Note: the PDK is modified. The flow below ran on IHP SG13G2 with a modified .lib file, in which the cells' delays, pin capacitances and power were randomly rescaled. The results are therefore not those of the original IHP SG13G2. The other PDK files (.lef, .gds, wire RC) are unchanged.

$ cat src/rtl/svpwm_pkg.sv
// rtl/svpwm_pkg.sv - shared state encodings, defaults and gate decode for svpwm_deadtime
package svpwm_pkg;

    localparam int DT_WIDTH_DEFAULT = 8;

    typedef logic [2:0] state_t;

    localparam logic [2:0] S_LOW   = 3'd0;
    localparam logic [2:0] S_DT_UP = 3'd1;
    localparam logic [2:0] S_HIGH  = 3'd2;
    localparam logic [2:0] S_DT_DN = 3'd3;
    localparam logic [2:0] S_TRIP  = 3'd4;

    // {hi, lo}; only the two on-states ever drive a switch
    function automatic logic [1:0] gate_decode(input state_t st);
        case (st)
            S_LOW:   gate_decode = 2'b01;
            S_HIGH:  gate_decode = 2'b10;
            default: gate_decode = 2'b00;
        endcase
    endfunction

endpackage

$ cat src/rtl/dt_phase.sv
// rtl/dt_phase.sv - one phase leg dead-time FSM; optional input filter under SVPWM_DT_GLITCH_FILTER_EN
module dt_phase
    import svpwm_pkg::*;
#(
    parameter int DT_WIDTH = DT_WIDTH_DEFAULT
) (
    input  logic                clk,
    input  logic                rst_n,
    input  logic                pwm,
    input  logic [DT_WIDTH-1:0] dead_cnt,
    input  logic                trip,
    input  logic                trip_clr,
    output logic                gate_h,
    output logic                gate_l
);

    state_t              state, state_nx;
    logic [DT_WIDTH-1:0] dcnt, dcnt_nx;
    logic                pwm_s;

`ifdef SVPWM_DT_GLITCH_FILTER_EN
    logic pwm_q;
    logic pwm_f;

    // A new level is taken once it has been seen on two consecutive edges
    assign pwm_s = (pwm == pwm_q) ? pwm : pwm_f;

    always_ff @(posedge clk or negedge rst_n) begin
        if (!rst_n) begin
            pwm_q <= 1'b0;
            pwm_f <= 1'b0;
        end else begin
            pwm_q <= pwm;
            pwm_f <= pwm_s;
        end
    end
`else
    assign pwm_s = pwm;
`endif

    always_comb begin
        state_nx = state;
        dcnt_nx  = dcnt;
        if (trip) begin
            state_nx = S_TRIP;
        end else begin
            case (state)
                S_LOW: if (pwm_s) begin
                    state_nx = S_DT_UP;
                    dcnt_nx  = dead_cnt;
                end
                S_DT_UP: begin
                    if (!pwm_s)                         state_nx = S_LOW;
                    else if (dcnt <= DT_WIDTH'(1))      state_nx = S_HIGH;
                    else                                dcnt_nx  = dcnt - DT_WIDTH'(1);
                end
                S_HIGH: if (!pwm_s) begin
                    state_nx = S_DT_DN;
                    dcnt_nx  = dead_cnt;
                end
                S_DT_DN: begin
                    if (pwm_s)                          state_nx = S_HIGH;
                    else if (dcnt <= DT_WIDTH'(1))      state_nx = S_LOW;
                    else                                dcnt_nx  = dcnt - DT_WIDTH'(1);
                end
                S_TRIP: if (trip_clr) begin
                    state_nx = S_DT_DN;
                    dcnt_nx  = dead_cnt;
                end
                default: state_nx = S_DT_DN;
            endcase
        end
    end

    // Gates are decoded from the next state so they change on the same edge as the FSM
    always_ff @(posedge clk or negedge rst_n) begin
        if (!rst_n) begin
            state  <= S_DT_DN;
            dcnt   <= '0;
            gate_h <= 1'b0;
            gate_l <= 1'b0;
        end else begin
            state            <= state_nx;
            dcnt             <= dcnt_nx;
            {gate_h, gate_l} <= gate_decode(state_nx);
        end
    end

endmodule

$ cat src/rtl/svpwm_deadtime.sv
// rtl/svpwm_deadtime.sv - three-phase dead-time inserter with fault latch; SVPWM_DT_GLITCH_FILTER_EN adds input filtering
module svpwm_deadtime
    import svpwm_pkg::*;
#(
    parameter int DT_WIDTH = DT_WIDTH_DEFAULT
) (
    input  logic                clk,
    input  logic                rst_n,
    input  logic                pwm_a,
    input  logic                pwm_b,
    input  logic                pwm_c,
    input  logic [DT_WIDTH-1:0] dead_cnt,
    input  logic                trip,
    input  logic                trip_clr,
    output logic                gate_ah,
    output logic                gate_al,
    output logic                gate_bh,
    output logic                gate_bl,
    output logic                gate_ch,
    output logic                gate_cl,
    output logic                tripped
);

    dt_phase #(.DT_WIDTH(DT_WIDTH)) u_phase_a (
        .clk(clk), .rst_n(rst_n), .pwm(pwm_a), .dead_cnt(dead_cnt),
        .trip(trip), .trip_clr(trip_clr), .gate_h(gate_ah), .gate_l(gate_al)
    );

    dt_phase #(.DT_WIDTH(DT_WIDTH)) u_phase_b (
        .clk(clk), .rst_n(rst_n), .pwm(pwm_b), .dead_cnt(dead_cnt),
        .trip(trip), .trip_clr(trip_clr), .gate_h(gate_bh), .gate_l(gate_bl)
    );

    dt_phase #(.DT_WIDTH(DT_WIDTH)) u_phase_c (
        .clk(clk), .rst_n(rst_n), .pwm(pwm_c), .dead_cnt(dead_cnt),
        .trip(trip), .trip_clr(trip_clr), .gate_h(gate_ch), .gate_l(gate_cl)
    );

    // Trip wins over clear; a clear outside the fault state finds the latch already low
    always_ff @(posedge clk or negedge rst_n) begin
        if (!rst_n)        tripped <= 1'b0;
        else if (trip)     tripped <= 1'b1;
        else if (trip_clr) tripped <= 1'b0;
    end

endmodule

$ cat config.mk
export PLATFORM = ihp-sg13g2
export DESIGN_NAME = svpwm_deadtime
export DESIGN_NICKNAME = d
export VERILOG_FILES = /design/src/rtl/svpwm_pkg.sv /design/src/rtl/dt_phase.sv /design/src/rtl/svpwm_deadtime.sv
export SDC_FILE = /design/constraint.sdc
export NUM_CORES = 1
export LEC_CHECK = 0
export BUFFER_PORTS_ARGS = -buffer_cell sg13g2_buf_2
export CORE_ASPECT_RATIO = 1.4
export CORE_MARGIN = 24
export CORE_UTILIZATION = 50
export CTS_BUF_LIST = sg13g2_buf_8
export DETAILED_ROUTE_END_ITERATION = 10
export LIB_FILES = /design/modified/sg13g2_stdcell_typ_1p20V_25C.lib
export PLACE_DENSITY_LB_ADDON = 0.08
export SLEW_MARGIN = 20
export SYNTH_ARGS = -nofsm -noshare
export SYNTH_HDL_FRONTEND = slang
export SYNTH_HIERARCHICAL = 1
export SYNTH_SLANG_ARGS = --single-unit
export TNS_END_PERCENT = 5
$ cat constraint.sdc
create_clock -name clk -period 1.1 [get_ports clk]
set_clock_uncertainty 0.1 [all_clocks]
set_input_delay 0.11 -clock clk [delete_from_list [all_inputs] [get_ports clk]]
set_output_delay 0.11 -clock clk [all_outputs]
set_load 0.005 [all_outputs]
$ cat ihp-sg13g2_excerpts/config.mk
# From ihp-sg13g2/config.mk (excerpt)
# The design's config.mk overrides what is set with ?=.
export DONT_USE_CELLS += \
sg13g2_lgcp_1 \
sg13g2_sighold \
sg13g2_slgcp_1 \
sg13g2_dfrbp_2
export IO_PLACER_V ?= Metal2
export IO_PLACER_H ?= Metal3
export CORE_MARGIN ?= 17.5
export PLACE_DENSITY ?= 0.65
export MIN_ROUTING_LAYER    ?= Metal2
export MAX_ROUTING_LAYER    ?= Metal5
$ cat ihp-sg13g2_excerpts/tech.lef
# From ihp-sg13g2/lef/sg13g2_tech.lef (excerpt)
LAYER Metal1
  TYPE ROUTING ;
  DIRECTION HORIZONTAL ;
  PITCH 0.42 ;
  WIDTH 0.16 ;
END Metal1
LAYER Metal2
  TYPE ROUTING ;
  DIRECTION VERTICAL ;
  PITCH 0.48 ;
  WIDTH 0.20 ;
END Metal2
LAYER Metal3
  TYPE ROUTING ;
  DIRECTION HORIZONTAL ;
  PITCH 0.42 ;
  WIDTH 0.20 ;
END Metal3
LAYER Metal4
  TYPE ROUTING ;
  DIRECTION VERTICAL ;
  PITCH 0.48 ;
  WIDTH 0.20 ;
END Metal4
LAYER Metal5
  TYPE ROUTING ;
  DIRECTION HORIZONTAL ;
  PITCH 0.42 ;
  WIDTH 0.20 ;
END Metal5
# From ihp-sg13g2/lef/sg13g2_stdcell.lef (excerpt)
SITE CoreSite
  CLASS CORE ;
  SIZE 0.48 BY 3.78 ;
END CoreSite
$ cat ihp-sg13g2_excerpts/setRC.tcl
# From ihp-sg13g2/setRC.tcl (excerpt)
# Resistance in kohm and capacitance in pF, per um of wire. Final timing uses extracted values instead.
set_layer_rc -layer Metal2 -resistance 2.53519E-03 -capacitance 1.69121E-04
set_layer_rc -layer Metal3 -resistance 1.54329E-03 -capacitance 1.82832E-04
set_layer_rc -layer Metal4 -resistance 6.31424E-04 -capacitance 1.66454E-04
set_layer_rc -layer Metal5 -resistance 6.84051E-04 -capacitance 8.57431E-05
set_wire_rc -signal -resistance 2.07259E-03 -capacitance 1.73072E-04
set_wire_rc -clock -resistance 2.48603E-03 -capacitance 1.44812E-04
$ cat ihp-sg13g2_excerpts/modified/cells.lib
/* Modified .lib (not the original IHP SG13G2 values) */
/* An excerpt, not the whole library; the values are the modified ones that the flow read. Cells:
   for some kinds of gate, the type with the most instances after synthesis (run 1). Some cells of
   the worst setup path after layout (run 1) are included. Some of that path's arcs have their delay
   table, with only the index points near the path's slews and loads. Where several tables fit an
   arc's edges, the slowest sets its delay; tables that set no delay on this path are left out.
   Further tables are examples, with their first few index points only. Other cells, attributes and
   tables are omitted. */
/* /design/modified/sg13g2_stdcell_typ_1p20V_25C.lib (modified) */
library (sg13g2_stdcell_typ_1p20V_25C) {
  delay_model : table_lookup;
  capacitive_load_unit (1,pf);
  leakage_power_unit : "1pW";
  time_unit : "1ns";
  voltage_unit : "1V";
  nom_voltage : 1.2;
  power_lut_template (POWER_7x7ds1) {
    variable_1 : input_transition_time;
    variable_2 : total_output_net_capacitance;
  }
  lu_table_template (TIMING_DELAY_7x7ds1) {
    variable_1 : input_net_transition;
    variable_2 : total_output_net_capacitance;
  }
  power_lut_template (passive_POWER_7x1ds1) {
    variable_1 : input_transition_time;
  }
  cell (sg13g2_a21oi_1) {
    area : 9.072;
    cell_leakage_power : 274.745;
    pin (Y) {
      direction : "output";
      function : "!((A1*A2)+B1)";
    }
    pin (A1) {
      direction : "input";
      capacitance : 0.0036167;
      rise_capacitance : 0.0035831;
      fall_capacitance : 0.0036503;
    }
    pin (A2) {
      direction : "input";
      capacitance : 0.00365939;
      rise_capacitance : 0.00371498;
      fall_capacitance : 0.00360379;
    }
    pin (B1) {
      direction : "input";
      capacitance : 0.00345395;
      rise_capacitance : 0.00353856;
      fall_capacitance : 0.00336935;
    }
  }
  cell (sg13g2_a22oi_1) {
    area : 10.8486;
    pin (Y) {
      direction : "output";
      function : "!((A1*A2)+(B1*B2))";
      timing () {
        related_pin : "B2";
        timing_sense : negative_unate;
        timing_type : combinational;
        when : "(A1 * !A2)";
        cell_fall (TIMING_DELAY_7x7ds1) {
          index_1 ("0.0186, 0.0966, 0.174");
          index_2 ("0.0234, 0.039");
          values ( \
            "0.125938, 0.188686", \
            "0.167011, 0.230437", \
            "0.202396, 0.26984" \
          );
        }
      }
    }
    pin (A1) {
      direction : "input";
      capacitance : 0.00372433;
      rise_capacitance : 0.00369668;
      fall_capacitance : 0.00375198;
    }
    pin (A2) {
      direction : "input";
      capacitance : 0.00371483;
      rise_capacitance : 0.00377647;
      fall_capacitance : 0.0036532;
    }
    pin (B1) {
      direction : "input";
      capacitance : 0.00364544;
      rise_capacitance : 0.00381006;
      fall_capacitance : 0.00348084;
    }
    pin (B2) {
      direction : "input";
      capacitance : 0.00361847;
      rise_capacitance : 0.00369455;
      fall_capacitance : 0.0035424;
    }
  }
  cell (sg13g2_and2_1) {
    area : 9.072;
    cell_leakage_power : 368.795;
    pin (X) {
      direction : "output";
      function : "(A*B)";
    }
    pin (A) {
      direction : "input";
      capacitance : 0.0029748;
      rise_capacitance : 0.00297691;
      fall_capacitance : 0.00297267;
    }
    pin (B) {
      direction : "input";
      capacitance : 0.00296726;
      rise_capacitance : 0.00302971;
      fall_capacitance : 0.00290481;
    }
  }
  cell (sg13g2_and4_1) {
    area : 14.5152;
    pin (X) {
      direction : "output";
      function : "(A*B*C*D)";
      timing () {
        related_pin : "C";
        timing_sense : positive_unate;
        timing_type : combinational;
        cell_rise (TIMING_DELAY_7x7ds1) {
          index_1 ("0.0186, 0.0966");
          index_2 ("0.001, 0.0234");
          values ( \
            "0.120753, 0.194814", \
            "0.145947, 0.220265" \
          );
        }
      }
    }
    pin (A) {
      direction : "input";
      capacitance : 0.00277263;
      rise_capacitance : 0.00275699;
      fall_capacitance : 0.00278827;
    }
    pin (B) {
      direction : "input";
      capacitance : 0.00292007;
      rise_capacitance : 0.0029604;
      fall_capacitance : 0.00287973;
    }
    pin (C) {
      direction : "input";
      capacitance : 0.00291469;
      rise_capacitance : 0.00296591;
      fall_capacitance : 0.00286347;
    }
    pin (D) {
      direction : "input";
      capacitance : 0.00292401;
      rise_capacitance : 0.00298627;
      fall_capacitance : 0.00286173;
    }
  }
  cell (sg13g2_buf_8) {
    area : 23.5872;
    cell_leakage_power : 1149.87;
    pin (X) {
      direction : "output";
      function : "A";
      timing () {
        related_pin : "A";
        timing_sense : positive_unate;
        timing_type : combinational;
        cell_rise (TIMING_DELAY_7x7ds1) {
          index_1 ("0.0186, 0.0966");
          index_2 ("0.001, 0.1872, 0.312");
          values ( \
            "0.0759837, 0.175047, 0.234706", \
            "0.127403, 0.228065, 0.287522" \
          );
        }
      }
    }
    pin (A) {
      direction : "input";
      capacitance : 0.00822315;
      rise_capacitance : 0.0083605;
      fall_capacitance : 0.00808581;
    }
  }
  cell (sg13g2_dfrbpq_1) {
    area : 48.9888;
    cell_leakage_power : 750.459;
    pin (Q) {
      direction : "output";
      function : "IQ";
    }
    pin (CLK) {
      direction : "input";
      capacitance : 0.0034621;
      rise_capacitance : 0.00371169;
      fall_capacitance : 0.00317091;
      internal_power () {
        rise_power (passive_POWER_7x1ds1) {
          index_1 ("0.0186, 0.0966, 0.174");
          values ( \
            "0.00773276, 0.00746235, 0.00748083" \
          );
        }
      }
    }
    pin (D) {
      direction : "input";
      capacitance : 0.00177452;
      rise_capacitance : 0.00176191;
      fall_capacitance : 0.00178715;
    }
    pin (RESET_B) {
      direction : "input";
      capacitance : 0.00635832;
      rise_capacitance : 0.00637074;
      fall_capacitance : 0.00634798;
    }
    ff (IQ,IQN) {
      clear : "RESET_B'";
      clocked_on : "CLK";
      next_state : "D";
    }
  }
  cell (sg13g2_dfrbpq_2) {
    area : 50.8032;
    pin (Q) {
      direction : "output";
      function : "IQ";
      timing () {
        related_pin : "CLK";
        timing_sense : non_unate;
        timing_type : rising_edge;
        cell_rise (TIMING_DELAY_7x7ds1) {
          index_1 ("0.0186, 0.0966");
          index_2 ("0.001, 0.0468, 0.078");
          values ( \
            "0.180877, 0.258385, 0.305428", \
            "0.22143, 0.298928, 0.345936" \
          );
        }
      }
    }
    pin (CLK) {
      direction : "input";
      capacitance : 0.00347382;
      rise_capacitance : 0.00372384;
      fall_capacitance : 0.00318214;
    }
    pin (D) {
      direction : "input";
      capacitance : 0.0017791;
      rise_capacitance : 0.00176666;
      fall_capacitance : 0.00179155;
    }
    pin (RESET_B) {
      direction : "input";
      capacitance : 0.0064134;
      rise_capacitance : 0.00642635;
      fall_capacitance : 0.00640261;
    }
    ff (IQ,IQN) {
      clear : "RESET_B'";
      clocked_on : "CLK";
      next_state : "D";
    }
  }
  cell (sg13g2_inv_1) {
    area : 5.4432;
    cell_leakage_power : 136.717;
    pin (Y) {
      direction : "output";
      function : "!(A)";
      timing () {
        related_pin : "A";
        timing_sense : negative_unate;
        timing_type : combinational;
        cell_rise (TIMING_DELAY_7x7ds1) {
          index_1 ("0.0186, 0.0966, 0.174");
          index_2 ("0.001, 0.0234, 0.039");
          values ( \
            "0.0222099, 0.0916887, 0.138388", \
            "0.0430201, 0.137569, 0.186129", \
            "0.053416, 0.173912, 0.228136" \
          );
        }
      }
    }
    pin (A) {
      direction : "input";
      capacitance : 0.00289612;
      rise_capacitance : 0.00294839;
      fall_capacitance : 0.00284387;
    }
  }
  cell (sg13g2_mux2_1) {
    area : 18.144;
    cell_leakage_power : 423.703;
    pin (X) {
      direction : "output";
      function : "(!S*A0)+(S*A1)";
      timing () {
        related_pin : "A0";
        timing_sense : positive_unate;
        timing_type : combinational;
        cell_rise (TIMING_DELAY_7x7ds1) {
          index_1 ("0.0186, 0.0966");
          index_2 ("0.001, 0.0234, 0.039");
          values ( \
            "0.104979, 0.198819, 0.257803", \
            "0.152169, 0.246451, 0.305563" \
          );
        }
      }
    }
    pin (A0) {
      direction : "input";
      capacitance : 0.0025303;
      rise_capacitance : 0.00256894;
      fall_capacitance : 0.00249165;
    }
    pin (A1) {
      direction : "input";
      capacitance : 0.002625;
      rise_capacitance : 0.00266348;
      fall_capacitance : 0.00258651;
    }
    pin (S) {
      direction : "input";
      capacitance : 0.00459578;
      rise_capacitance : 0.0046379;
      fall_capacitance : 0.00455367;
    }
  }
  cell (sg13g2_nand2_1) {
    area : 7.2576;
    cell_leakage_power : 151.929;
    pin (Y) {
      direction : "output";
      function : "!(A*B)";
      timing () {
        related_pin : "A";
        timing_sense : negative_unate;
        timing_type : combinational;
        cell_rise (TIMING_DELAY_7x7ds1) {
          index_1 ("0.0186, 0.0966, 0.174");
          index_2 ("0.001, 0.0234, 0.039");
          values ( \
            "0.0261257, 0.0998893, 0.14961", \
            "0.0502614, 0.14894, 0.200435", \
            "0.0623062, 0.187804, 0.245449" \
          );
        }
      }
    }
    pin (A) {
      direction : "input";
      capacitance : 0.0026262;
      rise_capacitance : 0.00266415;
      fall_capacitance : 0.00258824;
    }
    pin (B) {
      direction : "input";
      capacitance : 0.00271009;
      rise_capacitance : 0.00281739;
      fall_capacitance : 0.00260278;
    }
  }
  cell (sg13g2_nor2_1) {
    area : 7.2576;
    cell_leakage_power : 126.044;
    pin (Y) {
      direction : "output";
      function : "!(A+B)";
      timing () {
        related_pin : "A";
        timing_sense : negative_unate;
        timing_type : combinational;
        cell_rise (TIMING_DELAY_7x7ds1) {
          index_1 ("0.0186, 0.0966");
          index_2 ("0.001, 0.0234, 0.039");
          values ( \
            "0.0427869, 0.176375, 0.26795", \
            "0.0669228, 0.208121, 0.300003" \
          );
        }
      }
      internal_power () {
        related_pin : "B";
        rise_power (POWER_7x7ds1) {
          index_1 ("0.0186, 0.0966, 0.174");
          index_2 ("0.001, 0.0234, 0.039");
          values ( \
            "0.00169615, 0.0020134, 0.00201531", \
            "0.00163281, 0.00182107, 0.00184804", \
            "0.00174982, 0.00180427, 0.00181873" \
          );
        }
      }
    }
    pin (A) {
      direction : "input";
      capacitance : 0.00294946;
      rise_capacitance : 0.00292181;
      fall_capacitance : 0.0029771;
    }
    pin (B) {
      direction : "input";
      capacitance : 0.00283149;
      rise_capacitance : 0.00290299;
      fall_capacitance : 0.00275998;
    }
  }
  cell (sg13g2_o21ai_1) {
    area : 9.072;
    cell_leakage_power : 314.067;
    pin (Y) {
      direction : "output";
      function : "!((A1+A2)*B1)";
      timing () {
        related_pin : "A2";
        timing_sense : negative_unate;
        timing_type : combinational;
        cell_rise (TIMING_DELAY_7x7ds1) {
          index_1 ("0.0186, 0.0966");
          index_2 ("0.001, 0.0234, 0.039");
          values ( \
            "0.0543899, 0.201219, 0.301074", \
            "0.0817446, 0.234353, 0.334536" \
          );
        }
      }
      internal_power () {
        related_pin : "B1";
        rise_power (POWER_7x7ds1) {
          index_1 ("0.0186, 0.0966");
          index_2 ("0.001, 0.0234, 0.039");
          values ( \
            "0.00167436, 0.0021821, 0.00217457", \
            "0.00152273, 0.00194875, 0.00198728" \
          );
        }
      }
    }
    pin (A1) {
      direction : "input";
      capacitance : 0.00424815;
      rise_capacitance : 0.00436487;
      fall_capacitance : 0.00413144;
    }
    pin (A2) {
      direction : "input";
      capacitance : 0.00420916;
      rise_capacitance : 0.0044447;
      fall_capacitance : 0.00397361;
    }
    pin (B1) {
      direction : "input";
      capacitance : 0.00404413;
      rise_capacitance : 0.00415752;
      fall_capacitance : 0.00393075;
    }
  }
  cell (sg13g2_or2_1) {
    area : 9.072;
    cell_leakage_power : 276.897;
    pin (X) {
      direction : "output";
      function : "(A+B)";
    }
    pin (A) {
      direction : "input";
      capacitance : 0.00254281;
      rise_capacitance : 0.00253308;
      fall_capacitance : 0.00255254;
    }
    pin (B) {
      direction : "input";
      capacitance : 0.00236603;
      rise_capacitance : 0.00241943;
      fall_capacitance : 0.00231263;
    }
  }
  cell (sg13g2_or2_2) {
    area : 10.8864;
    pin (X) {
      direction : "output";
      function : "(A+B)";
      timing () {
        related_pin : "A";
        timing_sense : positive_unate;
        timing_type : combinational;
        cell_fall (TIMING_DELAY_7x7ds1) {
          index_1 ("0.174, 0.3294");
          index_2 ("0.001, 0.0468");
          values ( \
            "0.187155, 0.272808", \
            "0.227071, 0.31661" \
          );
        }
      }
    }
    pin (A) {
      direction : "input";
      capacitance : 0.00252977;
      rise_capacitance : 0.0025177;
      fall_capacitance : 0.00254185;
    }
    pin (B) {
      direction : "input";
      capacitance : 0.00235214;
      rise_capacitance : 0.00240611;
      fall_capacitance : 0.00229816;
    }
  }
  cell (sg13g2_xnor2_1) {
    area : 14.5152;
    cell_leakage_power : 379.796;
    pin (Y) {
      direction : "output";
      function : "!(A^B)";
      timing () {
        related_pin : "A";
        timing_sense : non_unate;
        timing_type : combinational;
        cell_rise (TIMING_DELAY_7x7ds1) {
          index_1 ("0.0186, 0.0966");
          index_2 ("0.001, 0.0234");
          values ( \
            "0.0467806, 0.160317", \
            "0.0704665, 0.187981" \
          );
        }
      }
    }
    pin (A) {
      direction : "input";
      capacitance : 0.00579044;
      rise_capacitance : 0.00582463;
      fall_capacitance : 0.00575626;
    }
    pin (B) {
      direction : "input";
      capacitance : 0.00524096;
      rise_capacitance : 0.0052629;
      fall_capacitance : 0.00521902;
    }
  }
}
(results with the modified .lib)
# Yosys cells after proc, flatten, opt, wreduce, memory -nomap -nowiden
# Index checks and enable logic that the tools add are counted.
dict set report classes {
  add_sub_neg 3
  n_lt_le_gt_ge 3
  n_eq_ne 30
  muxes 51
  bitwise_logic 1
  reduce_logical 13
}
# op n
set ops {}
lappend ops {{$mux W8} 16}
lappend ops {{$pmux W8 S5} 3}
lappend ops {{$mux W3} 24}
lappend ops {{$pmux W3 S5} 3}
lappend ops {{$ne A2 B2 Y1 const B} 15}
lappend ops {{$eq A3 B2 Y1 const B} 9}
lappend ops {{$le A8 B1 Y1 const B} 3}
lappend ops {{$sub A8 B1 Y8 const B} 3}
lappend ops {{$reduce_and A7 Y1} 3}
lappend ops {{$logic_not A3 Y1} 6}
lappend ops {{$reduce_bool A5 Y1} 3}
lappend ops {{$pmux W2 S2} 3}
lappend ops {{$eq A3 B1 Y1 const B} 3}
lappend ops {{$eq A3 B3 Y1 const B} 3}
lappend ops {{$mux W1} 2}
lappend ops {{$reduce_bool A2 Y1} 1}
lappend ops {{$not A1 Y1} 1}
dict set report word_totals {
  register_bits 40
  in_bits 15
  out_inout_bits 7
  wordCells 114
}

# Depth between registers and ports, before layout
# Gate-level depths: netlist (run 1).
dict set report logic_depth {
  ltp_word 7
  depth_mapped 6
  mapped_depth_nobuf 4
}

# By module
# The synthesis (run 1) kept the hierarchy.
# module instances cells_each area_per_inst_um2 seq_area_each_um2
set by_module_without_submodules {}
lappend by_module_without_submodules {{dt_phase (u_phase_a ...)} 2 93 1442.2 636.9}
lappend by_module_without_submodules {{dt_phase (u_phase_c)} 1 88 1371.6 636.9}
lappend by_module_without_submodules {svpwm_deadtime 1 3 68.9 49.0}

# Least setup slack after synthesis (run 1)
# No wires, ideal clock.
dict set report synth_path {
  path_type {reg-to-reg}
  startpoint {register u_phase_a.state[2]}
  endpoint {register u_phase_a.dcnt[4]}
  setup_time_ns 0.138
  arrival_time_ns 0.862
  required_time_ns 0.862
  setup_slack_ns 0.000
  stages_incl_launch_ff 7
  n_path_buf 2
  synth_period_minus_slack_ns 1.100
  path_cell_list {dfrbpq_1 > buf_8 > and4_1 > a22oi_1 > buf_4 > or3_1 > a22oi_1}
}
dict set report synth_between {
  elab_chain_cells 3
  word_cells_on_any_way 13
  cone_classes {eq/ne (9); mux (1); reduce/logical (3)}
}
# element line
set synth_lines {}
lappend synth_lines {{start, declared} dt_phase.sv:17} ;# state_t state, state_nx;
lappend synth_lines {{start signal, assigned} dt_phase.sv:83} ;# state <= state_nx;
lappend synth_lines {{$eq A3 B3 Y1 (tied with other cells)} dt_phase.sv:47} ;# case (state)
lappend synth_lines {{$reduce_bool A5 Y1 (no line) or $ne A2 B2 Y1 (tied branches)} n/a}
lappend synth_lines {{$reduce_and A7 Y1 (no line)} n/a}
lappend synth_lines {{end signal, assigned} dt_phase.sv:84} ;# dcnt <= dcnt_nx;
lappend synth_lines {{end, declared} dt_phase.sv:18} ;# logic [DT_WIDTH-1:0] dcnt, dcnt_nx;
# Parallel ways exist; a longest one is shown, timed or not.
# A chain may end at the register's enable or synchronous reset.

# Final worst setup path (run 1)
dict set report layout_path {
  startpoint {register u_phase_b.state[2]}
  endpoint {register u_phase_b.dcnt[7]}
}
dict set report layout_between {
  elab_chain_cells 3
  word_cells_on_any_way 13
  cone_classes {eq/ne (9); mux (1); reduce/logical (3)}
}
# element line
set layout_lines {}
lappend layout_lines {{start, declared} dt_phase.sv:17}
lappend layout_lines {{start signal, assigned} dt_phase.sv:83}
lappend layout_lines {{$eq A3 B1 Y1 (tied with other cells)} dt_phase.sv:47}
lappend layout_lines {{$reduce_bool A5 Y1 (no line) or $ne A2 B2 Y1 (tied branches)} n/a}
lappend layout_lines {{$reduce_and A7 Y1 (no line)} n/a}
lappend layout_lines {{end signal, assigned} dt_phase.sv:84}
lappend layout_lines {{end, declared} dt_phase.sv:18}
# Parallel ways exist; a longest one is shown, timed or not.

# Cells and area after synthesis (run 1), for the excerpt's cell types
# cell n area_um2
set synth_cell_usage {}
lappend synth_cell_usage {o21ai_1 46 417.3}
lappend synth_cell_usage {dfrbpq_1 40 1959.6}
lappend synth_cell_usage {nor2_1 30 217.7}
lappend synth_cell_usage {a21oi_1 23 208.7}
lappend synth_cell_usage {inv_1 17 92.5}
lappend synth_cell_usage {a22oi_1 15 162.7}
lappend synth_cell_usage {and2_1 12 108.9}
lappend synth_cell_usage {nand2_1 9 65.3}
lappend synth_cell_usage {or2_1 7 63.5}
lappend synth_cell_usage {buf_8 4 94.3}
lappend synth_cell_usage {and4_1 4 58.1}
lappend synth_cell_usage {xnor2_1 3 43.5}
lappend synth_cell_usage {mux2_1 2 36.3}
lappend synth_cell_usage {{other types (19)} 65 796.5}
lappend synth_cell_usage {{all cells} 277 4325.0}

# Worst setup path after layout (run 1), arc by arc
# Loads are pin plus wire capacitance. Wire resistance can move a delay away from a plain table lookup.
dict set report layout_path_start {
  path_type {reg-to-reg}
  launch_clock_arrival_ns 0.2440
}
# cell arc edges wire_delay_in_ns input_slew_ns fanout load_cap_pF cell_delay_ns
set layout_arcs {}
lappend layout_arcs {dfrbpq_2 {CLK to Q} {rise to rise} 0.0000 0.0407 5 0.0212 0.2265}
lappend layout_arcs {and4_1 {C to X} {rise to rise} 0.0002 0.0595 1 0.0053 0.1480}
lappend layout_arcs {a22oi_1 {B2 to Y} {rise to fall} 0.0000 0.0416 6 0.0296 0.1625}
lappend layout_arcs {or2_2 {A to X} {fall to fall} 0.0006 0.1844 6 0.0383 0.2592}
lappend layout_arcs {o21ai_1 {A2 to Y} {fall to rise} 0.0010 0.0956 1 0.0037 0.0999}
dict set report layout_capture {
  arrival_time_ns 1.1419
  required_time_ns 1.1052
  setup_slack_ns -0.0367
}

(results with the modified .lib)
==> impl_metrics.ini, run 1 <==
[cells_and_area]
drive_above_1_share_pct = 21.8
syn2layout_area_growth_pct = 25.9
fillers = 453
final_common_cell = buf_1
layout.nets = 407
antenna-diode-count = 0
mostFrequentLayoutCells = buf_1, o21ai_1, buf_2
design_area_um2 = 5450

[floorplanning]
die_height_um = 158
coreArea_um2 = 8280
ioPinCount = 22
rows = 28
start_util_pct = 52.2
tap_cells = 0
die_width_um = 127
dieArea_um2 = 20000

[logic_synthesis]
synthesis.nets = 292
synth_ff_type = dfrbpq_1
yosysWarnings = 6
yosysUniqueCellTypes = 32
yosysTopAreaCell = dfrbpq_1
ys_ff_latch = 40
syn_area_um2 = 4330
ys_seq_area_share_pct = 45.3
synth.avg_cell_area_um2 = 15.6
synth_top_area_share_pct = 45.3
syn_inst = 277
ys_top_cells_by_area = dfrbpq_1, o21ai_1, nor2_1, a21oi_1, a22oi_1

[pwr]
ir_drop_mv = 7.73
total_power_mw = 3.89
p_leak_nw = 316
pwr_density_cell_nw_per_um2 = 714

[place]
routabilityCongestion = 0.494
hpwl_um = 6870
place_area_um2 = 5100
io_buffers = 21

[routing]
drc_errors = 0
drt_pass1_iterations = 4
vias = 2395
drt_iter0_drc = 187
wl_um = 8860
avgViaCountPerCell = 6.14
wire_per_inst_um = 22.7
antenna_left = 0

[setup_path]
cp.arrival_ps = 1140
cp.depth = 4
worstSetupPathType = reg -> reg
crit_slowest_cell = or2_2
rr_startpoint = u_phase_b/state[2]
cp.buffers_inverters = 0
endpoint_kind = register
cp-start-kind = register
rrSetupSlack_ps = -40
critPathMaxStageDelay_ps = 260
critPathTopFamily = simple AND/OR/NAND/NOR gates
reg2regPathDepth = 4
reg2reg_to = u_phase_b/dcnt[7]
cp_max_fo = 6
crit_required_ps = 1110
worstPathCellList = and4_1, a22oi_1, or2_2, o21ai_1

[timing]
hold_slack_ps = 13.7
drv_fanout = 0
relSlewSlack_pct = 88.8
period_share_pct = 103
max_freq_mhz = 880
setup_ws_ps = -36.7
rsz0062_at_grt = yes
tns_ps = -325
drv_slew = 0
post-route-min-period_ps = 1140
finalSetupViolCount = 17
hold_viol = 0
tightest_slew_ps = 281

[clocking]
insertion_delay_ps = 240
numCtsBuffers = 9
clock_sinks = 40
cts_tree = built
clk_pin_slew_ps = 40
cts-htree-levels = 3
clockRootBuffer = buf_8
clk_path_buf_depth = 2

[status]
status = complete, but fails checks
violations = negative setup slack

[flow_run]
drv_cap = 0

[grt]
antenna_found_initial = 0
grt_pass1_wl_um = 14200
track_usage_pct = 6.40
globalRouteOverflowTotal = 0
grt_max_degree = 9
grt_pass1_vias = 2403

[worst_hold_path]
holdCritPathClass = in -> reg
min_from = dead_cnt[7]
holdPathEnd = u_phase_c/dcnt[7]
hold_depth = 3
-- layer usage --
layer   part of all wire [%]  vias up  wire, µm  global-route usage (%)
Metal1                     -     1256         -                       -
Metal2                    55     1083      4910                    17.5
Metal3                    41       56      3640                    9.18
Metal4                   3.5        0       307                       0
Metal5                     0        -         0                       0
-- synthesized netlist by cell type, types with 5 or more instances --
cell	n
a21oi_1	23
a22oi_1	15
and2_1	12
and3_1	5
dfrbpq_1	40
inv_1	17
nand2_1	9
nand3_1	6
nor2_1	30
nor3_1	7
nor4_1	8
nor4_2	7
o21ai_1	46
or2_1	7
-- registers in the layout, summed over array words and instances, names as in the netlist --
name	flops
tripped	1
u_phase_a/dcnt	8
u_phase_a/gate_h	1
u_phase_a/gate_l	1
u_phase_a/state	3
u_phase_b/dcnt	8
u_phase_b/gate_h	1
u_phase_b/gate_l	1
u_phase_b/state	3
u_phase_c/dcnt	8
u_phase_c/gate_h	1
u_phase_c/gate_l	1
u_phase_c/state	3
-- layout make-up --
class                      count  area, µm²  share of cell area (%)
sequential                    40       1980                    36.4
clock buffer                   9        212                    3.90
timing repair buffer         115       1010                    18.5
inverter                      18       99.8                    1.83
multi-input combinational    208       2140                    39.4
-- logic make-up after synthesis --
group	Yosys count	synth area share, %
AO/OA/AOI/OAI	91	20.5
XOR/XNOR	3	1.01
buffers and inverters	29	6.33
flip-flops	40	45.3
multiplexers	2	0.839
AND/OR/NAND/NOR	112	26.1
-- worst max-delay path by stage --
stage | start | endpoint | slack [ps]
floorplan | u_phase_b/state[2] | u_phase_b/dcnt[4] | -0.2
global placement | u_phase_b/state[0] | u_phase_b/dcnt[7] | -120
detailed placement | trip | u_phase_b/dcnt[7] | -130
CTS | u_phase_b/state[0] | u_phase_b/dcnt[5] | -30
global route | u_phase_c/state[1] | u_phase_c/dcnt[5] | -130
finish | u_phase_b/state[2] | u_phase_b/dcnt[7] | -40
-- through the flow --
step | setup slack [ps] | util, % | instances
6_report | -36.7 | 65.8 | 390
5_1_grt | -134 | 65.8 | 390
4_1_cts | -33.0 | 65.2 | 389
3_5_place_dp | -126 | 61.6 | 378
3_3_place_gp | -118 | 61.6 | 378
2_1_floorplan | -0.244 | - | 277
-- tightest hold or removal path: cells and delay by family --
kind                   cells  cell delay [ps]
buffers and inverters      1              100
and+or+nand+nor            1               50
AOI/OAI and AO/OA          1               50
-- where the power goes --
group	internal (mW)	total (mW)	switching, mW
sequential	1.72	1.97	0.248
combinational	0.418	1.09	0.671
clock	0.430	0.830	0.400
total	2.57	3.89	1.32
-- repair_timing --
item,CTS,global route
setup endpoints to repair,25,36
setup buffers,2,1
pin swaps,21,11
resized for setup,16,11
hold buffers,0,0
Power figures use the tool's default switching activity.
==> inputs of run 2 (changes only) <==
--- a/config.mk
+++ b/config.mk
@@ -13,6 +13,7 @@
 export DETAILED_ROUTE_END_ITERATION = 10
 export LIB_FILES = /design/modified/sg13g2_stdcell_typ_1p20V_25C.lib
 export PLACE_DENSITY_LB_ADDON = 0.08
+export SETUP_SLACK_MARGIN = 0.2
 export SLEW_MARGIN = 20
 export SYNTH_ARGS = -nofsm -noshare
 export SYNTH_HDL_FRONTEND = slang
(results with the modified .lib)
==> run 2 against run 1 <==
  * The run still ends with negative setup slack unresolved
  * Die area stayed put
  * Clock power rose by 7.1%
  * Worst hold slack lost 0.81 ps
  * Largest cell class unchanged
==> impl_metrics.ini, run 2 (synthesis gave the netlist of run 1 again) <==
[status]
status = complete, but fails checks
violations = negative setup slack

[cells_and_area]
utilization_pct = 66.5
layout.nets = 397
fillers = 427
final-seq-area_um2 = 1990
fin_cells = 387
multi_input_area_um2 = 2180
top_regs = u_phase_a/dcnt (8), u_phase_b/dcnt (8), u_phase_c/dcnt (8)
syn2layout_area_growth_pct = 27.4
mostFrequentLayoutCells = buf_1, o21ai_1, buf_2
drive_above_1_share_pct = 25.1
antenna-diode-count = 0
final_common_cell = buf_1
design_area_um2 = 5510

[routing]
wl_um = 9230
antenna_left = 0
wire_per_inst_um = 23.8
drt_pass1_iterations = 4
vias = 2432
drc_errors = 0
avgViaCountPerCell = 6.28
drt_iter0_drc = 207
routed.top_layer = Metal4
wl_metal2_um = 5180
wl_metal4_um = 461
wl_metal3_um = 3580

[floorplanning]
dieArea_um2 = 20000
die_height_um = 158
start_util_pct = 52.2
rows = 28
ioPinCount = 22
tap_cells = 0
coreArea_um2 = 8280
die_width_um = 127

[timing]
max_freq_mhz = 834
finalSetupViolCount = 23
drv_fanout = 0
drv_slew = 0
tns_ps = -788
hold_viol = 0
setup_ws_ps = -98.9
period_share_pct = 109
hold_slack_ps = 12.9
post-route-min-period_ps = 1200
rsz0062_at_grt = yes
tightest_slew_ps = 343
relSlewSlack_pct = 86.3

[grt]
grt_max_degree = 9
antenna_found_initial = 0
track_usage_pct = 6.69
globalRouteOverflowTotal = 0
grt_pass1_wl_um = 14800
grt_pass1_vias = 2318

[setup_path]
cp-start-kind = register
worstSetupPathType = reg -> reg
cp_max_fo = 4
crit_required_ps = 1120
cp.arrival_ps = 1220
rrSetupSlack_ps = -100
endpoint_kind = register

[pwr]
switching_share_pct = 34.5
ir_drop_mv = 5.55
pwr-share-clk_pct = 22.4
power_switching_mw = 1.37
power_frac_comb_pct = 27.7
pwr_density_cell_nw_per_um2 = 720
total_power_mw = 3.97
p_leak_nw = 318
power_frac_seq_pct = 49.9
internal_power_mw = 2.60

[clocking]
clockRootBuffer = buf_8
insertion_delay_ps = 250
cts-htree-levels = 3
cts_tree = built
clk_pin_slew_ps = 40
clk_path_buf_depth = 2
numCtsBuffers = 9
clock_sinks = 40

[flow_run]
drv_cap = 0

[worst_hold_path]
holdCritPathClass = in -> async

[place]
dp.cells = 367
post-place-ws_ps = -159
hpwl_um = 6900
place_area_um2 = 5050
routabilityCongestion = 0.494
io_buffers = 21
[run 2: cell types whose count changed in the layout (fill, tap and decap cells not counted), sizes merged]
cell         before  now
buf             124  113
dlygate4sd3       0    1
inv              18   25
[run 2: cell type report]
cell class,count,area share [%]
Multi-Input combinational cell,208,39.6
Sequential cell,40,36.1
Timing Repair Buffer,105,17.9
Clock buffer,9,3.85
Inverter,18,1.81
Clock inverter,7,0.691
[run 2: power groups by stage]
stage / clock network [mW] / logic [mW] / registers [mW]
global route: 0.979 / 1.23 / 2.03
global placement: 0 / 1.00 / 1.95
detailed placement: 0 / 1.02 / 1.95
floorplan: 0 / 0.569 / 1.95
finish: 0.889 / 1.10 / 1.98
CTS: 0.917 / 1.06 / 1.96
[run 2: worst paths after layout]
check / start / endpoint / cells after the start
worst min-delay path: rst_n / u_phase_b/dcnt[4] / 1
min in group clk: dead_cnt[5] / u_phase_c/dcnt[5] / 3
max in group asynchronous: rst_n / u_phase_a/dcnt[5] / 2
worst max register to register: u_phase_a/dcnt[7] / u_phase_a/gate_h / 4
worst min register to register: u_phase_c/dcnt[7] / u_phase_c/dcnt[7] / 2
worst max-delay path: u_phase_a/dcnt[7] / u_phase_a/gate_h / 4
[run 2: what timing repair did]
item	in CTS	in global routing
endpoints found under the setup margin	38	39
hold buffers	1	0
endpoints found under the hold margin	1	0
resized for setup	27	13
pin swaps	31	21
setup buffers	1	2
[run 2: routing by layer]
metal / track usage (%) / vias to the layer above
Metal4: 0 / 0
Metal3: 9.18 / 104
Metal2: 18.8 / 1080
Metal5: 0 / -
Metal1: - / 1248
[run 2: critical path, cell delays in order, from the launching register on]
cell and delay, ps:
dfrbpq_2 210, nor4_2 270, nand3_1 230, a221oi_1 200
nor2_1 60
==> inputs of run 3 (changes only) <==
--- a/config.mk
+++ b/config.mk
@@ -8,7 +8,7 @@
 export BUFFER_PORTS_ARGS = -buffer_cell sg13g2_buf_2
 export CORE_ASPECT_RATIO = 1.4
 export CORE_MARGIN = 24
-export CORE_UTILIZATION = 50
+export CORE_UTILIZATION = 55
 export CTS_BUF_LIST = sg13g2_buf_8
 export DETAILED_ROUTE_END_ITERATION = 10
 export LIB_FILES = /design/modified/sg13g2_stdcell_typ_1p20V_25C.lib
(results with the modified .lib)
==> run 3 against run 2 <==
  * The flow still finishes with violations (negative setup slack)
  * Setup slack gained 21 ps
  * Cell count increased by 0.78%
  * Sequential cell count unchanged
  * Core utilization up 4.7 points
  * Critical path type unchanged
==> impl_metrics.ini, run 3 (synthesis gave the netlist of run 1 again) <==
[cells_and_area]
syn2layout_area_growth_pct = 25.9
design_area_um2 = 5450
final_common_cell = buf_1
antenna-diode-count = 0
top_regs = u_phase_a/dcnt (8), u_phase_b/dcnt (8), u_phase_c/dcnt (8)
fin_cells = 390
fillers = 387
mostFrequentLayoutCells = buf_1, o21ai_1, buf_2
layout.nets = 400
drive_above_1_share_pct = 23.3

[grt]
globalRouteOverflowTotal = 0
use_metal3_pct = 9.21
track_usage_pct = 6.70
busiest_layer = Metal2
grt_pass1_wl_um = 14500
grt_max_degree = 9
grt_pass1_vias = 2331
antenna_found_initial = 0
metal2_usage_pct = 18.7
metal4_usage_pct = 0.0739

[setup_path]
crit_required_ps = 1110
worstSetupPathType = reg -> reg
cp.arrival_ps = 1190
reg2reg_to = u_phase_b/dcnt[4]
critPathTopFamily = simple AND/OR/NAND/NOR gates
reg2regPathDepth = 5
rrSetupSlack_ps = -80
cp.depth = 5
cp.buffers_inverters = 1
endpoint_kind = register
crit_slowest_cell = nor4_1
crit_end = u_phase_b/dcnt[4]
cp_max_fo = 4
cp-startpoint = u_phase_b/dcnt[2]
worstPathCellList = buf_1, nor4_1, nor2_1, or3_1, a22oi_1
critPathMaxStageDelay_ps = 290
rr_startpoint = u_phase_b/dcnt[2]
cp-start-kind = register

[timing]
max_freq_mhz = 849
tns_ps = -722
finalSetupViolCount = 21
relSlewSlack_pct = 85.5
hold_slack_ps = 65.1
rsz0062_at_grt = yes
drv_fanout = 0
tightest_slew_ps = 363
post-route-min-period_ps = 1180
drv_slew = 0
period_share_pct = 107
hold_viol = 0
setup_ws_ps = -78.2

[floorplanning]
die_width_um = 123
coreArea_um2 = 7640
start_util_pct = 56.6
tap_cells = 0
rows = 27
ioPinCount = 22
dieArea_um2 = 18800
die_height_um = 153

[routing]
drt_pass1_iterations = 4
drc_errors = 0
wl_metal3_um = 3650
wire_per_inst_um = 22.9
wl_metal4_um = 404
wl_metal2_um = 4880
avgViaCountPerCell = 6.22
antenna_left = 0
wl_um = 8930
vias = 2424
drt_iter0_drc = 201

[place]
routabilityCongestion = 0.509
post-place-ws_ps = -93.5
hpwl_um = 6760
io_buffers = 21
place_area_um2 = 5010
dp.cells = 368

[clocking]
clock_sinks = 40
clk_pin_slew_ps = 40
numCtsBuffers = 9
cts-htree-levels = 3
clockRootBuffer = buf_8
clk_path_buf_depth = 2
cts_tree = built
insertion_delay_ps = 240

[pwr]
ir_drop_mv = 9.91
pwr_density_cell_nw_per_um2 = 722
p_leak_nw = 266

[status]
violations = negative setup slack
status = complete, but fails checks

[flow_run]
drv_cap = 0

[worst_hold_path]
holdCritPathClass = in -> reg
[run 3: cell types whose count changed in the layout (fill, tap and decap cells not counted), sizes merged]
cell and change:
buf +3
[run 3: worst reg2reg max path, stage delays in order (launching register included)]
cell and delay, ps:
dfrbpq_2 220, buf_1 110, nor4_1 290, nor2_1 90, or3_1 170, a22oi_1 60
[run 3: worst min-delay path by stage]
stage	startpoint	endpoint	slack, ps	cells past startpoint
after floorplan	pwm_c	u_phase_c/gate_l	70	1
after global placement	u_phase_c/dcnt[7]	u_phase_c/dcnt[7]	220	2
after detailed placement	u_phase_c/dcnt[7]	u_phase_c/dcnt[7]	220	2
after CTS	dead_cnt[5]	u_phase_c/dcnt[5]	50	3
after global routing	dead_cnt[1]	u_phase_b/dcnt[1]	60	3
final	dead_cnt[3]	u_phase_c/dcnt[3]	70	3
[run 3: layout make-up]
type,instances,area [µm²],area share [%]
Clock buffer,9,212,3.90
Timing Repair Buffer,108,940,17.3
Inverter,18,99.8,1.83
Clock inverter,7,38.1,0.700
Multi-Input combinational cell,208,2170,39.8
Sequential cell,40,1990,36.5
[run 3: routing by layer]
metal | part of all wire [%] | up-vias
Metal5 | 0 | -
Metal4 | 4.5 | 0
Metal3 | 41 | 71
Metal2 | 55 | 1101
Metal1 | - | 1252
[run 3: where the power goes]
group          total [mW]  internal [mW]  switching [mW]
Clock               0.871          0.443           0.428
Combinational        1.08          0.411           0.670
Sequential           1.98           1.73           0.252
[run 3: stage by stage]
| step | total power, mW | util, % |
|---|---|---|
| floorplan | 2.52 | - |
| global placement | 2.92 | 65.6 |
| detailed placement | 2.94 | 65.6 |
| CTS | 3.91 | 70.7 |
| global route | 4.17 | 71.3 |
| finish | 3.93 | 71.3 |
[run 3: timing repair]
action | 4_1_cts | 5_1_grt
hold endpoints to repair | 1 | 0
setup buffers | 4 | 1
setup endpoints to repair | 38 | 38
pin swaps | 39 | 14
gates resized for setup | 22 | 9
hold buffers | 1 | 0
